--- src/rtl/fifo_pkg.sv ---
`default_nettype none
//============================================================
// Package : fifo_pkg -- fifo_gen2 status type and defaults
// Rev     : 1.0
//============================================================
package fifo_pkg;

    localparam int DEF_DATA_W   = 8;
    localparam int DEF_DEPTH    = 16;
    localparam int DEF_AE_LEVEL = 2;

    function automatic int def_af_level(input int depth);
        return depth - 2;
    endfunction

    typedef struct packed {
        logic full;
        logic empty;
        logic almost_full;
        logic almost_empty;
    } fifo_status_t;

endpackage
`default_nettype wire

--- src/rtl/fifo_mem.sv ---
`default_nettype none
//============================================================
// Module : fifo_mem -- simple dual-port RAM, registered read
// Rev    : 1.0
//============================================================
module fifo_mem #(
    parameter int DATA_W = 8,
    parameter int DEPTH  = 16
) (
    input  logic                     clk,
    input  logic                     rst,
    input  logic                     wr_en,
    input  logic [$clog2(DEPTH)-1:0] wr_addr,
    input  logic [DATA_W-1:0]        wr_data,
    input  logic                     rd_en,
    input  logic [$clog2(DEPTH)-1:0] rd_addr,
    output logic [DATA_W-1:0]        rd_data
);

    logic [DATA_W-1:0] mem [DEPTH];

    // Array is deliberately not reset; pointer reset hides stale words.
    always_ff @(posedge clk) begin
        if (wr_en) begin
            mem[wr_addr] <= wr_data;
        end
    end

    // Read-before-write: a same-address write lands after this read.
    always_ff @(posedge clk or negedge rst) begin
        if (!rst) begin
            rd_data <= '0;
        end else if (rd_en) begin
            rd_data <= mem[rd_addr];
        end
    end

endmodule
`default_nettype wire

--- src/rtl/fifo_gen2.sv ---
`default_nettype none
//============================================================
// Module : fifo_gen2 -- synchronous FIFO, registered flags
// Rev    : 1.0
//============================================================
module fifo_gen2
    import fifo_pkg::*;
#(
    parameter int DATA_W   = DEF_DATA_W,
    parameter int DEPTH    = DEF_DEPTH,
    parameter int AF_LEVEL = def_af_level(DEPTH),
    parameter int AE_LEVEL = DEF_AE_LEVEL
) (
    input  logic                       clk,
    input  logic                       rst,
    input  logic                       WREN,
    input  logic                       RDEN,
    input  logic [DATA_W-1:0]          data_in,
    output logic [DATA_W-1:0]          data_out,
    output logic                       full,
    output logic                       empty,
    output logic                       almost_full,
    output logic                       almost_empty,
    output logic [$clog2(DEPTH+1)-1:0] count,
    output logic                       overflow,
    output logic                       underflow,
    input  logic                       clr_err
);

    localparam int AW = $clog2(DEPTH);
    localparam int CW = $clog2(DEPTH + 1);

    logic [AW-1:0] wr_ptr;
    logic [AW-1:0] rd_ptr;
    logic [CW-1:0] cnt;
    logic [CW-1:0] cnt_next;
    fifo_status_t  status;
    fifo_status_t  status_next;
    logic          rd_ok;
    logic          wr_ok;
    logic          ovf;
    logic          unf;

    assign rd_ok = RDEN && !status.empty;
    assign wr_ok = WREN && (!status.full || rd_ok);

    always_comb begin
        cnt_next = cnt;
        if (wr_ok && !rd_ok) begin
            cnt_next = cnt + CW'(1);
        end else if (rd_ok && !wr_ok) begin
            cnt_next = cnt - CW'(1);
        end
    end

    // Flags decode the next count so they line up with count itself.
    always_comb begin
        status_next              = '0;
        status_next.full         = (cnt_next == CW'(DEPTH));
        status_next.empty        = (cnt_next == '0);
        status_next.almost_full  = (cnt_next >= CW'(AF_LEVEL));
        status_next.almost_empty = (cnt_next <= CW'(AE_LEVEL));
    end

    always_ff @(posedge clk or negedge rst) begin
        if (!rst) begin
            wr_ptr <= '0;
            rd_ptr <= '0;
            cnt    <= '0;
            status <= '{full: 1'b0, empty: 1'b1, almost_full: 1'b0, almost_empty: 1'b1};
            ovf    <= 1'b0;
            unf    <= 1'b0;
        end else begin
            if (wr_ok) begin
                wr_ptr <= wr_ptr + AW'(1);
            end
            if (rd_ok) begin
                rd_ptr <= rd_ptr + AW'(1);
            end
            cnt    <= cnt_next;
            status <= status_next;
            // A new error event wins over a coincident clear.
            if (WREN && status.full && !rd_ok) begin
                ovf <= 1'b1;
            end else if (clr_err) begin
                ovf <= 1'b0;
            end
            if (RDEN && status.empty && !WREN) begin
                unf <= 1'b1;
            end else if (clr_err) begin
                unf <= 1'b0;
            end
        end
    end

    fifo_mem #(
        .DATA_W (DATA_W),
        .DEPTH  (DEPTH)
    ) u_mem (
        .clk     (clk),
        .rst     (rst),
        .wr_en   (wr_ok),
        .wr_addr (wr_ptr),
        .wr_data (data_in),
        .rd_en   (rd_ok),
        .rd_addr (rd_ptr),
        .rd_data (data_out)
    );

    assign full         = status.full;
    assign empty        = status.empty;
    assign almost_full  = status.almost_full;
    assign almost_empty = status.almost_empty;
    assign count        = cnt;
    assign overflow     = ovf;
    assign underflow    = unf;

endmodule
`default_nettype wire

--- config.mk ---
export PLATFORM = ihp-sg13g2
export DESIGN_NAME = fifo_gen2
export DESIGN_NICKNAME = d
export VERILOG_FILES = /design/src/rtl/fifo_pkg.sv /design/src/rtl/fifo_mem.sv /design/src/rtl/fifo_gen2.sv
export SDC_FILE = /design/constraint.sdc
export NUM_CORES = 1
export LEC_CHECK = 0
export ABC_CLOCK_PERIOD_IN_PS = 1100
export BUFFER_PORTS_ARGS = -buffer_cell sg13g2_buf_2
export CAP_MARGIN = 0
export CELL_PAD_IN_SITES_DETAIL_PLACEMENT = 0
export CELL_PAD_IN_SITES_GLOBAL_PLACEMENT = 1
export CORE_MARGIN = 20
export CORE_UTILIZATION = 40
export CTS_BUF_LIST = sg13g2_buf_4 sg13g2_buf_8
export DETAILED_ROUTE_END_ITERATION = 10
export PLACE_DENSITY_LB_ADDON = 0.25
export SLEW_MARGIN = 10
export SYNTH_ARGS = -nofsm -noshare
export SYNTH_HDL_FRONTEND = slang
export SYNTH_SLANG_ARGS = --single-unit
--- constraint.sdc ---
create_clock -name clk -period 1.1 [get_ports clk]
set_input_delay 0.11 -clock clk [delete_from_list [all_inputs] [get_ports clk]]
set_output_delay 0.11 -clock clk [all_outputs]
set_load 0.03 [all_outputs]
* Yosys cells after proc, flatten, opt, wreduce, memory -nomap -nowiden
Memories as Yosys holds them, arrays and structs flattened. A register that Yosys moved wholly into a read port is not among the register bits.
Cells that the tools add are included.
** Operators by class
- Add/subtract/negate cells :: 4
- $lt $le $gt $ge :: 2
- Eq/ne operators :: 1
- Mux-type cells :: 7
- Reduce and logical (&&, ||, !) cells :: 18
** Operator list (count)
- $mux 5 :: 2
- $add 4x1->4 const B :: 2
- $logic_and 1x1->1 :: 8
- $logic_not 1->1 :: 6
- $add 5x1->5 const B :: 1
- $eq 5x5->1 const B :: 1
- $ge 5x4->1 const B :: 1
- $le 5x2->1 const B :: 1
- $logic_not 5->1 :: 1
- $mux 1 :: 5
- $sub 5x1->5 const B :: 1
- $reduce_bool 2->1 :: 2
- $logic_or 1x1->1 :: 1
** Word-level totals
- Register bits :: 19
- RAM bits :: 128
- Output and inout bits :: 19
- Memories :: 1
** Memories
- u_mem.mem :: words 16, bits a word 8, read ports 1, clocked after Yosys merged registers in 1, write ports 1, RTL line fifo_mem.sv:20 : logic [DATA_W-1:0] mem [DEPTH];

* Longest topological paths before layout
Gate-level depths: netlist of run 1.
- Word-level depth :: 9
- Gate-level depth with buffers :: 7
- Gate-level depth less buffers :: 5

* Hierarchy
Synthesis of run 1 repeated with hierarchy kept, for this count alone.
** Unflattened totals
- Cell total of the unflattened synthesis :: 540
- Area total of the unflattened synthesis :: 13567.8 µm²
** By module, submodules not included
- fifo_mem :: instances 1, cells an instance 443, area an instance 11786.2 µm², seq. area each 6662.5 µm²
- fifo_gen2 :: instances 1, cells an instance 97, area an instance 1781.6 µm², seq. area each 930.8 µm²

* Least setup slack after synthesis of run 1
No wires, ideal clock.
- Kind :: register to register
- From :: register cnt[0] (netlist: count[0])
- To :: register status (netlist bit almost_full)
- Library setup time :: 0.130 ns
- Arrival time :: 1.006 ns
- Required time :: 0.970 ns
- Path slack :: -0.036 ns
- Stages on the path, launching flop included :: 7
- Path buffers :: 1
- Period minus slack after synthesis :: 1.136 ns
- Path through :: dfrbpq_1 > buf_1 > nand4_1 > nor4_2 > nor2_1 > xor2_1 > nand3b_1
** RTL lines
- start: declaration :: RTL line fifo_gen2.sv:35 : logic [CW-1:0] cnt;
- start signal: assignment :: RTL line fifo_gen2.sv:80 : cnt <= cnt_next;
- end signal: assignment :: RTL line fifo_gen2.sv:70 : status <= '{full: 1'b0, empty: 1'b1, almost_full: 1'b0, almost_empty: 1'b1};
- end signal: assignment :: RTL line fifo_gen2.sv:81 : status <= status_next;
- end: declaration :: RTL line fifo_gen2.sv:37 : fifo_status_t status;

* Worst setup path in the final report of run 1
- From :: register status (netlist bit empty)
- To :: memory u_mem.mem[14][6]
** Between the ends
- Cells in the longest elaborated chain, start to end :: 6
** Ends and longest elaborated chain
- $logic_not 1->1 :: RTL line fifo_gen2.sv:44 : assign rd_ok = RDEN && !status.empty;
- $logic_and 1x1->1 :: RTL line fifo_gen2.sv:44
- $logic_or 1x1->1 :: RTL line fifo_gen2.sv:45 : assign wr_ok = WREN && (!status.full || rd_ok);
- $logic_and 1x1->1 :: RTL line fifo_gen2.sv:45
- $mux 1 :: RTL line fifo_mem.sv:24 : if (wr_en) begin
- $mux 1 (not written as such) :: RTL line fifo_mem.sv:25 : mem[wr_addr] <= wr_data;
- end: declaration :: RTL line fifo_mem.sv:20
No other way between the ends.

==> qor.csv, run 1 <==
metric,value,unit
Worst Path Required,1.28,ns
Fin Clk Skew,0.0105,ns
number of distinct library cells after synthesis,31,
delay of the slowest critical-path stage,0.19,ns
clock buffers created by TritonCTS,49,
Worst Tran Pin Value,0.267,ns
average wire per cell in the routed design,29.1,um
total via count in the routed design,4551,
crit path cell chain,nand2_2 -> a21oi_2 -> buf_1 -> nand3_1 -> nand2b_1 -> buf_8 -> mux2_1,
Top-Level Pins,32,
leakage power of the design,1100,nW
GPL Wtd Cong,0.466,
cell area after synthesis,13200,um^2
count of filler cells inserted in the layout,1754,
total detailed-routing wirelength,23200,um
antenna violations before repair,0,
relative contribution of sequential cells to total power,51.9,%
vias per cell,5.72,
number of sinks on the clock net,155,
DIE WIDTH,221,um
number of pins with negative max-slew slack in the final report,0,
number of warnings issued by yosys,1,
main combinational cell family by area after synthesis,multiplexers,
count of maximum capacitance violations,0,
failing checks,"fanout limit, setup timing",
number of hold violations in the final report,0,
number of violations reported at the end of detailed-routing iteration 0,173,
global-route wire length before repair,36100,um
layout net count,806,
mux contribution to synthesized area,26.3,%
Routed Antenna Nets,0,
initial core utilization,40.9,%
status,"complete, but fails checks",
wire length on Metal2,12300,um
die outline area,49000,um^2
launching element type of the critical path,flip-flop,
half-perimeter wire length after detailed placement,17000,um
final standard cell area without fillers,16400,um^2
number of DRC violations after detailed routing,0,
"leading cell type in the layout, fill and taps excluded",dfrbpq_1,
type of the most critical hold path,in2reg,
fraction of the mapped netlist area in simple logic gates,7.55,%
TritonCTS clock tree,built,
cell type of the slowest stage on the worst timing path,dfrbpq_2,
compound-gate portion of the synthesized area,2.80,%
Overall Power,0.0239,W
standard-cell row count,47,
power spent charging and discharging nets,0.00540,W
placeable core area,32100,um^2
number of max-fanout violations in the final report,1,
number of global-route vias before repair,5195,
Post-Synthesis Cells,540,
detailed-routed wire length on Metal3,10500,um
die height,221,um
clock-pin slew on the worst setup and hold paths,0.03,ns
ratio of cells with drive above 1 in the final layout,18.7,%
share of power burned in combinational logic,27.1,%
IO buf count,31,
Final min period,1.12,ns
clock share of power,21.0,%
"Remaining Overflow, GRT",0,
switch share,22.6,%
f_max,891,MHz
H-tree levels,5,
worst IR drop on VDD,14.6,mV
"commonest cells after routing, fill and taps aside","dfrbpq_1, mux2_1, tiehi, buf_8, buf_1",
leading register cell type out of synthesis,dfrbpq_1,
clock root buffer,buf_8,
arrival time of data at the critical path endpoint,1.30,ns
pin count of the biggest net entering global routing,17,
power density over the cells,1460,nW/um^2
number of buffers and inverters on the critical path,2,
syn_area_per_cell,24.4,um^2
internal power component,0.0185,W
Tap Cells,0,
clock latency on the worst-skew pair,0.31,ns
final setup vio count,23,
total cell area at the placement stage,14800,um^2
maximum buffer depth of the clock tree,3,
part of the cycle the worst path needs,102,%
WS Path Type,reg2reg,
antenna diode count,0,
routed length on Metal4,331,um
post-synthesis xor/xnor area fraction,1.55,%
final setup margin,-0.0220,ns
kind of end point of the critical path,flip-flop,
First-pass DRT Iterations,4,
Layout area overhead,24.4,%
"delay-heaviest family, CP",simple AND/OR/NAND/NOR gates,
worst max-slew margin expressed relative to the limit,89.3,%
top sig layer,Metal4,
total of flip-flops plus latches after synthesis,155,
total global-route track usage,6.51,%
unrepaired setup endpoints after global routing,true,
crit-path max FO,8,
sequential-to-total area share from yosys stat,57.7,%
## through the flow
stage	utilization [%]	setup slack [ns]	hold WS, ns	TNS, ns	cells
2_1_floorplan	-	0.0108	0.207	0	667
3_3_place_gp	46.1	-0.0873	0.281	-0.777	731
3_5_place_dp	46.1	-0.101	0.286	-1.71	731
4_1_cts	50.0	-0.0263	0.0113	-0.0748	790
5_1_grt	50.9	-0.104	0.0185	-5.24	796
6_report	50.9	-0.0220	0.0278	-0.256	796
## final timing paths
kind | start | end | slack, ns | cells past startpoint
setup reg to reg | empty | u_mem.mem[14][6] | -0.02 | 7
max in group asynchronous | rst | u_mem.rd_data[7] | 0.74 | 2
hold / removal | data_in[2] | u_mem.mem[3][2] | 0.03 | 2
hold reg to reg | underflow | underflow | 0.29 | 2
min in group asynchronous | rst | empty | 0.06 | 1
setup / recovery | empty | u_mem.mem[14][6] | -0.02 | 7
## cell families after synthesis
logic type | after synthesis
AND/OR/NAND/NOR | 108
buffers and inverters | 59
flip-flops | 155
multiplexers | 165
AO/OA/AOI/OAI | 38
other | 1
XOR/XNOR | 14
## cell type report
class                           instances  area [um^2]  share of cell area [%]
Multi-Input combinational cell        325         5120                    31.3
Sequential cell                       155         7600                    46.5
Timing Repair Buffer                  128         1490                    9.11
Tie cell                              128          929                    5.68
Inverter                                6         32.7                   0.200
Clock inverter                          5         27.2                   0.166
Clock buffer                           49         1160                    7.06
## synth_stat cells, types with 3 or more instances
master | count | share of area [%]
dfrbpq_1 | 155 | 58
mux2_1 | 142 | 20
buf_1 | 25 | 1.4
mux4_1 | 23 | 6.7
nor2_1 | 21 | 1.2
nand2_1 | 19 | 1.0
o21ai_1 | 17 | 1.2
buf_2 | 16 | 1.1
nand2b_1 | 15 | 1.0
a21oi_1 | 14 | 0.97
nor2b_1 | 13 | 0.90
buf_4 | 12 | 1.3
xnor2_1 | 10 | 1.1
nor3_1 | 9 | 0.62
inv_1 | 6 | 0.25
nor4_1 | 6 | 0.50
a22oi_1 | 4 | 0.33
nand3b_1 | 4 | 0.39
nand4_1 | 4 | 0.33
xor2_1 | 4 | 0.44
and2_1 | 3 | 0.21
and4_1 | 3 | 0.33
or2_1 | 3 | 0.21
## state kept, by name (all words and copies together) (netlist names), 4 cells and up
| register | flops |
|---|---|
| u_mem.mem | 128 |
| u_mem.rd_data | 8 |
| count | 5 |
| rd_ptr | 4 |
| wr_ptr | 4 |
## routing by layer
layer / vias to the layer above / track usage (%)
Metal2: 2058 / 15.4
Metal1: 2453 / -
Metal4: 0 / 0.0907
Metal3: 40 / 11.0
Metal5: - / 0
## power groups by stage
stage	logic (W)	registers [W]	clock network [W]
final	0.00648	0.0124	0.00501
after global routing	0.00704	0.0127	0.00534
after CTS	0.00633	0.0124	0.00508
after detailed placement	0.00626	0.0125	0
after global placement	0.00619	0.0124	0
after floorplan	0.00463	0.0122	0
## worst reg2reg max path, stage by stage (launching register included)
cell and delay (ns):
dfrbpq_2 0.19, nand2_2 0.05, a21oi_2 0.13, buf_1 0.10, nand3_1 0.12, nand2b_1 0.14, buf_8 0.13, mux2_1 0.14
## timing repair
item | CTS | global route
setup endpoints to repair | 70 | 132
setup buffers | 4 | 6
endpoints found under the hold margin | 2 | 1
gates resized for setup | 3 | 35
pin swaps | 3 | 12
hold buffers | 1 | 1
(Power assumes the default switching activity.)
==> run 2: changes to the inputs <==
--- a/config.mk
+++ b/config.mk
@@ -5,6 +5,7 @@
 export SDC_FILE = /design/constraint.sdc
 export NUM_CORES = 1
 export LEC_CHECK = 0
+export ABC_AREA = 1
 export ABC_CLOCK_PERIOD_IN_PS = 1100
 export BUFFER_PORTS_ARGS = -buffer_cell sg13g2_buf_2
 export CAP_MARGIN = 0
==> run 2 against run 1 <==
Net effect: the flow still finishes with violations (fanout limit, setup timing); flip-flop and latch count stayed put; power increased by 5.7%; synthesized cell count grew 63%; design area grew 9.9%; via count up 41%; critical path depth increased by 4; area after synthesis increased by 3.5%.
==> qor.csv, run 2 <==
metric,value,unit,change
Routed Antenna Nets,0,,unchanged
antenna violations before repair,0,,unchanged
sequential-to-total area share from yosys stat,55.8,%,-2.0 points
cell area after synthesis,13600,um^2,+3.5%
failing checks,"fanout limit, setup timing",,
arrival time of data at the critical path endpoint,1.30,ns,about the same
power spent charging and discharging nets,0.00715,W,+32%
Yosys top cell by area,dfrbpq_1,,
fraction of the mapped netlist area in simple logic gates,27.7,%,+20 points
crit-path max FO,5,,-3
fin util,53.8,%,+2.9 points
Final min period,1.13,ns,+0.00641 ns
clock-pin slew on the worst setup and hold paths,0.03,ns,about the same
critical register-to-register path startpoint,empty,,
Worst Path Required,1.27,ns,about the same
average wire per cell in the routed design,24.7,um,-15%
Fin Clk Skew,0.00561,ns,-0.00487 ns
most common cell in the synthesized netlist,nand2_1,,
max reg flops,128,,unchanged
switch share,28.3,%,+5.7 points
WS Path Type,reg2reg,,
leakage power of the design,1070,nW,-2.5%
Post-Synthesis Cells,879,,+63%
number of distinct library cells after synthesis,23,,-26%
die outline area,50400,um^2,+2.9%
destination of the worst register-to-register timing path,empty,,
Layout area overhead,32.0,%,
cell type with the highest occurrence count on the critical path,nand2_1,,
GPL Wtd Cong,0.479,,+2.8%
IO buf count,31,,unchanged
vias per cell,5.32,,-6.9%
global-route wire length before repair,45300,um,+25%
power density over the cells,1400,nW/um^2,-3.9%
kind of end point of the critical path,flip-flop,,
cell type of the slowest stage on the worst timing path,dfrbpq_2,,
origin of the worst setup path,empty,,
number of buffers and inverters on the critical path,2,,unchanged
final setup margin,-0.0284,ns,-0.00641 ns
Reg2Reg Setup Slack,-0.03,ns,about the same
main combinational cell family by area after synthesis,simple AND/OR/NAND/NOR gates,,
number of stages on the worst setup path,11,,+4
compound-gate portion of the synthesized area,10.3,%,+7.5 points
ratio of cells with drive above 1 in the final layout,23.0,%,+4.3 points
total via count in the routed design,6405,,+41%
clock buffers created by TritonCTS,49,,unchanged
total detailed-routing wirelength,29700,um,+28%
Overall Power,0.0252,W,+5.7%
leading cell types by count after synthesis,"nand2_1, dfrbpq_1, o21ai_1, nand3_1, inv_1",,
worst max-slew margin expressed relative to the limit,88.9,%,-0.47 points
post-synthesis xor/xnor area fraction,0.640,%,-0.91 points
Top-Level Pins,32,,unchanged
share of power burned in combinational logic,31.9,%,+4.8 points
total of flip-flops plus latches after synthesis,155,,unchanged
synth top area cells,"dfrbpq_1, nand2_1, o21ai_1",,
maximum buffer depth of the clock tree,3,,unchanged
fraction of post-synthesis cell area in the top cell type by area,55.8,%,-2.0 points
unrepaired setup endpoints after global routing,true,,
antenna diode count,0,,unchanged
count of maximum capacitance violations,0,,unchanged
number of pins with negative max-slew slack in the final report,0,,unchanged
reg2reg path depth,11,,+4
number of warnings issued by yosys,1,,unchanged
worst IR drop on VDD,17.5,mV,+19%
number of DRC violations after detailed routing,0,,unchanged
type of the most critical hold path,in2reg,,
leading register cell type out of synthesis,dfrbpq_1,,
internal power component,0.0181,W,-2.1%
Tap Cells,0,,unchanged
die height,224,um,+1.4%
f_max,886,MHz,-0.57%
relative contribution of sequential cells to total power,48.2,%,-3.7 points
mux contribution to synthesized area,0,%,-26 points
layout net count,1213,,+50%
TritonCTS clock tree,built,,
"commonest cells after routing, fill and taps aside","nand2_1, dfrbpq_1, o21ai_1, tiehi, buf_8",,
delay of the slowest critical-path stage,0.19,ns,about the same
count of filler cells inserted in the layout,1935,,+10%
final setup vio count,8,,-65%
clock root buffer,buf_8,,
H-tree levels,5,,unchanged
Reg with most FFs,u_mem.mem,,
part of the cycle the worst path needs,103,%,+0.58 points
"Remaining Overflow, GRT",0,,unchanged
number of max-fanout violations in the final report,1,,unchanged
half-perimeter wire length after detailed placement,22300,um,+31%
clock share of power,20.0,%,-1.0 points
total global-route track usage,7.88,%,+1.4 points
syn_area_per_cell,15.5,um^2,-36%
crit path cell chain,nand2_2 -> buf_2 -> nor2_2 -> buf_1 -> nand2_1 -> nand2_1 -> nand2_1 -> nand2_1 -> nand2_2 -> nor2_1 -> nand3_1,,
clock latency on the worst-skew pair,0.31,ns,about the same
Worst Tran Pin Value,0.279,ns,+0.0119 ns
number of sinks on the clock net,155,,unchanged
standard-cell row count,48,,+2.1%
number of hold violations in the final report,0,,unchanged
initial core utilization,40.7,%,-0.19 points
First-pass DRT Iterations,4,,unchanged
placeable core area,33400,um^2,+4.0%
number of violations reported at the end of detailed-routing iteration 0,284,,+64%
"leading cell type in the layout, fill and taps excluded",nand2_1,,
launching element type of the critical path,flip-flop,,
number of global-route vias before repair,6573,,+27%
pin count of the biggest net entering global routing,17,,unchanged
"delay-heaviest family, CP",simple AND/OR/NAND/NOR gates,,
capturing instance or port of the critical path,empty,,
DIE WIDTH,224,um,+1.4%
status,"complete, but fails checks",,
-- run 2: cell types whose count changed in the layout (fill, tap and decap cells not counted), moves of 11 or more --
cell	before	now
buf_2	42	62
nand3_1	2	85
buf_4	5	16
nand2b_1	14	39
o21ai_1	17	132
buf_8	73	94
mux4_1	23	0
nand2_1	12	201
mux2_1	142	0
nand2_2	8	73
inv_1	11	49
-- run 2: worst min-delay path by stage --
stage	start	endpoint	slack, ns	cells after the start
after floorplan	clr_err	overflow	0.19	1
after global placement	clr_err	underflow	0.27	2
after detailed placement	clr_err	overflow	0.26	2
after CTS	data_in[4]	u_mem.mem[5][4]	0.03	3
after global routing	rst	full	0.03	1
final	data_in[6]	u_mem.mem[4][6]	0.04	3
-- run 2: through the flow --
stage / worst slack (ns) / cells / hold slack (ns) / instance area [um^2] / setup TNS [ns]
floorplan: 0.0509 / 1006 / 0.191 / 14500 / 0
global placement: -0.113 / 1124 / 0.268 / 15800 / -0.307
detailed placement: -0.0787 / 1124 / 0.262 / 15800 / -0.398
CTS: -0.0272 / 1185 / 0.0307 / 17100 / -0.143
global route: -0.123 / 1203 / 0.0349 / 18000 / -5.35
finish: -0.0284 / 1203 / 0.0423 / 18000 / -0.0745
-- run 2: cells by family after synthesis --
group	after synthesis
AOI/OAI and AO/OA	154
DFF	155
xor gates and xnor gates	6
and+or+nand+nor	466
other	1
buffers and inverters	97
-- run 2: area by class of cell --
type | instances | area, um^2 | share of cell area (%)
sequential | 155 | 7600 | 42.3
multi-input combinational | 626 | 5530 | 30.8
timing repair buffer | 190 | 2440 | 13.6
clock buffer | 49 | 1160 | 6.43
tie | 128 | 929 | 5.17
inverter | 50 | 298 | 1.66
clock inverter | 5 | 27.2 | 0.151
-- run 2: power by group through the flow --
stage                     registers (W)  clock network [W]  logic [W]
after floorplan                  0.0120                  0    0.00418
after global placement           0.0121                  0    0.00683
after detailed placement         0.0121                  0    0.00690
after CTS                        0.0121            0.00510    0.00709
after global routing             0.0124            0.00535    0.00891
final                            0.0122            0.00504    0.00805
-- run 2: metal layers --
metal	part of all wire (%)	wire length (um)	global-route usage [%]	vias to the layer above
Metal1	-	-	-	3492
Metal2	55	16300	20.0	2821
Metal3	43	12800	12.4	90
Metal4	2.3	683	0	2
Metal5	0.094	28	0	-
-- run 2: worst min-delay path, delay by kind of cell --
kind	cells	cell delay, ns
compound gates	1	0.07
buf+inv	2	0.13
-- run 2: timing repair --
| action | CTS | global route |
|---|---|---|
| pin swaps | 12 | 32 |
| hold endpoints to repair | 2 | 0 |
| gates resized for setup | 29 | 121 |
| hold buffers | 2 | 0 |
| setup buffers | 5 | 18 |
| endpoints found under the setup margin | 42 | 135 |
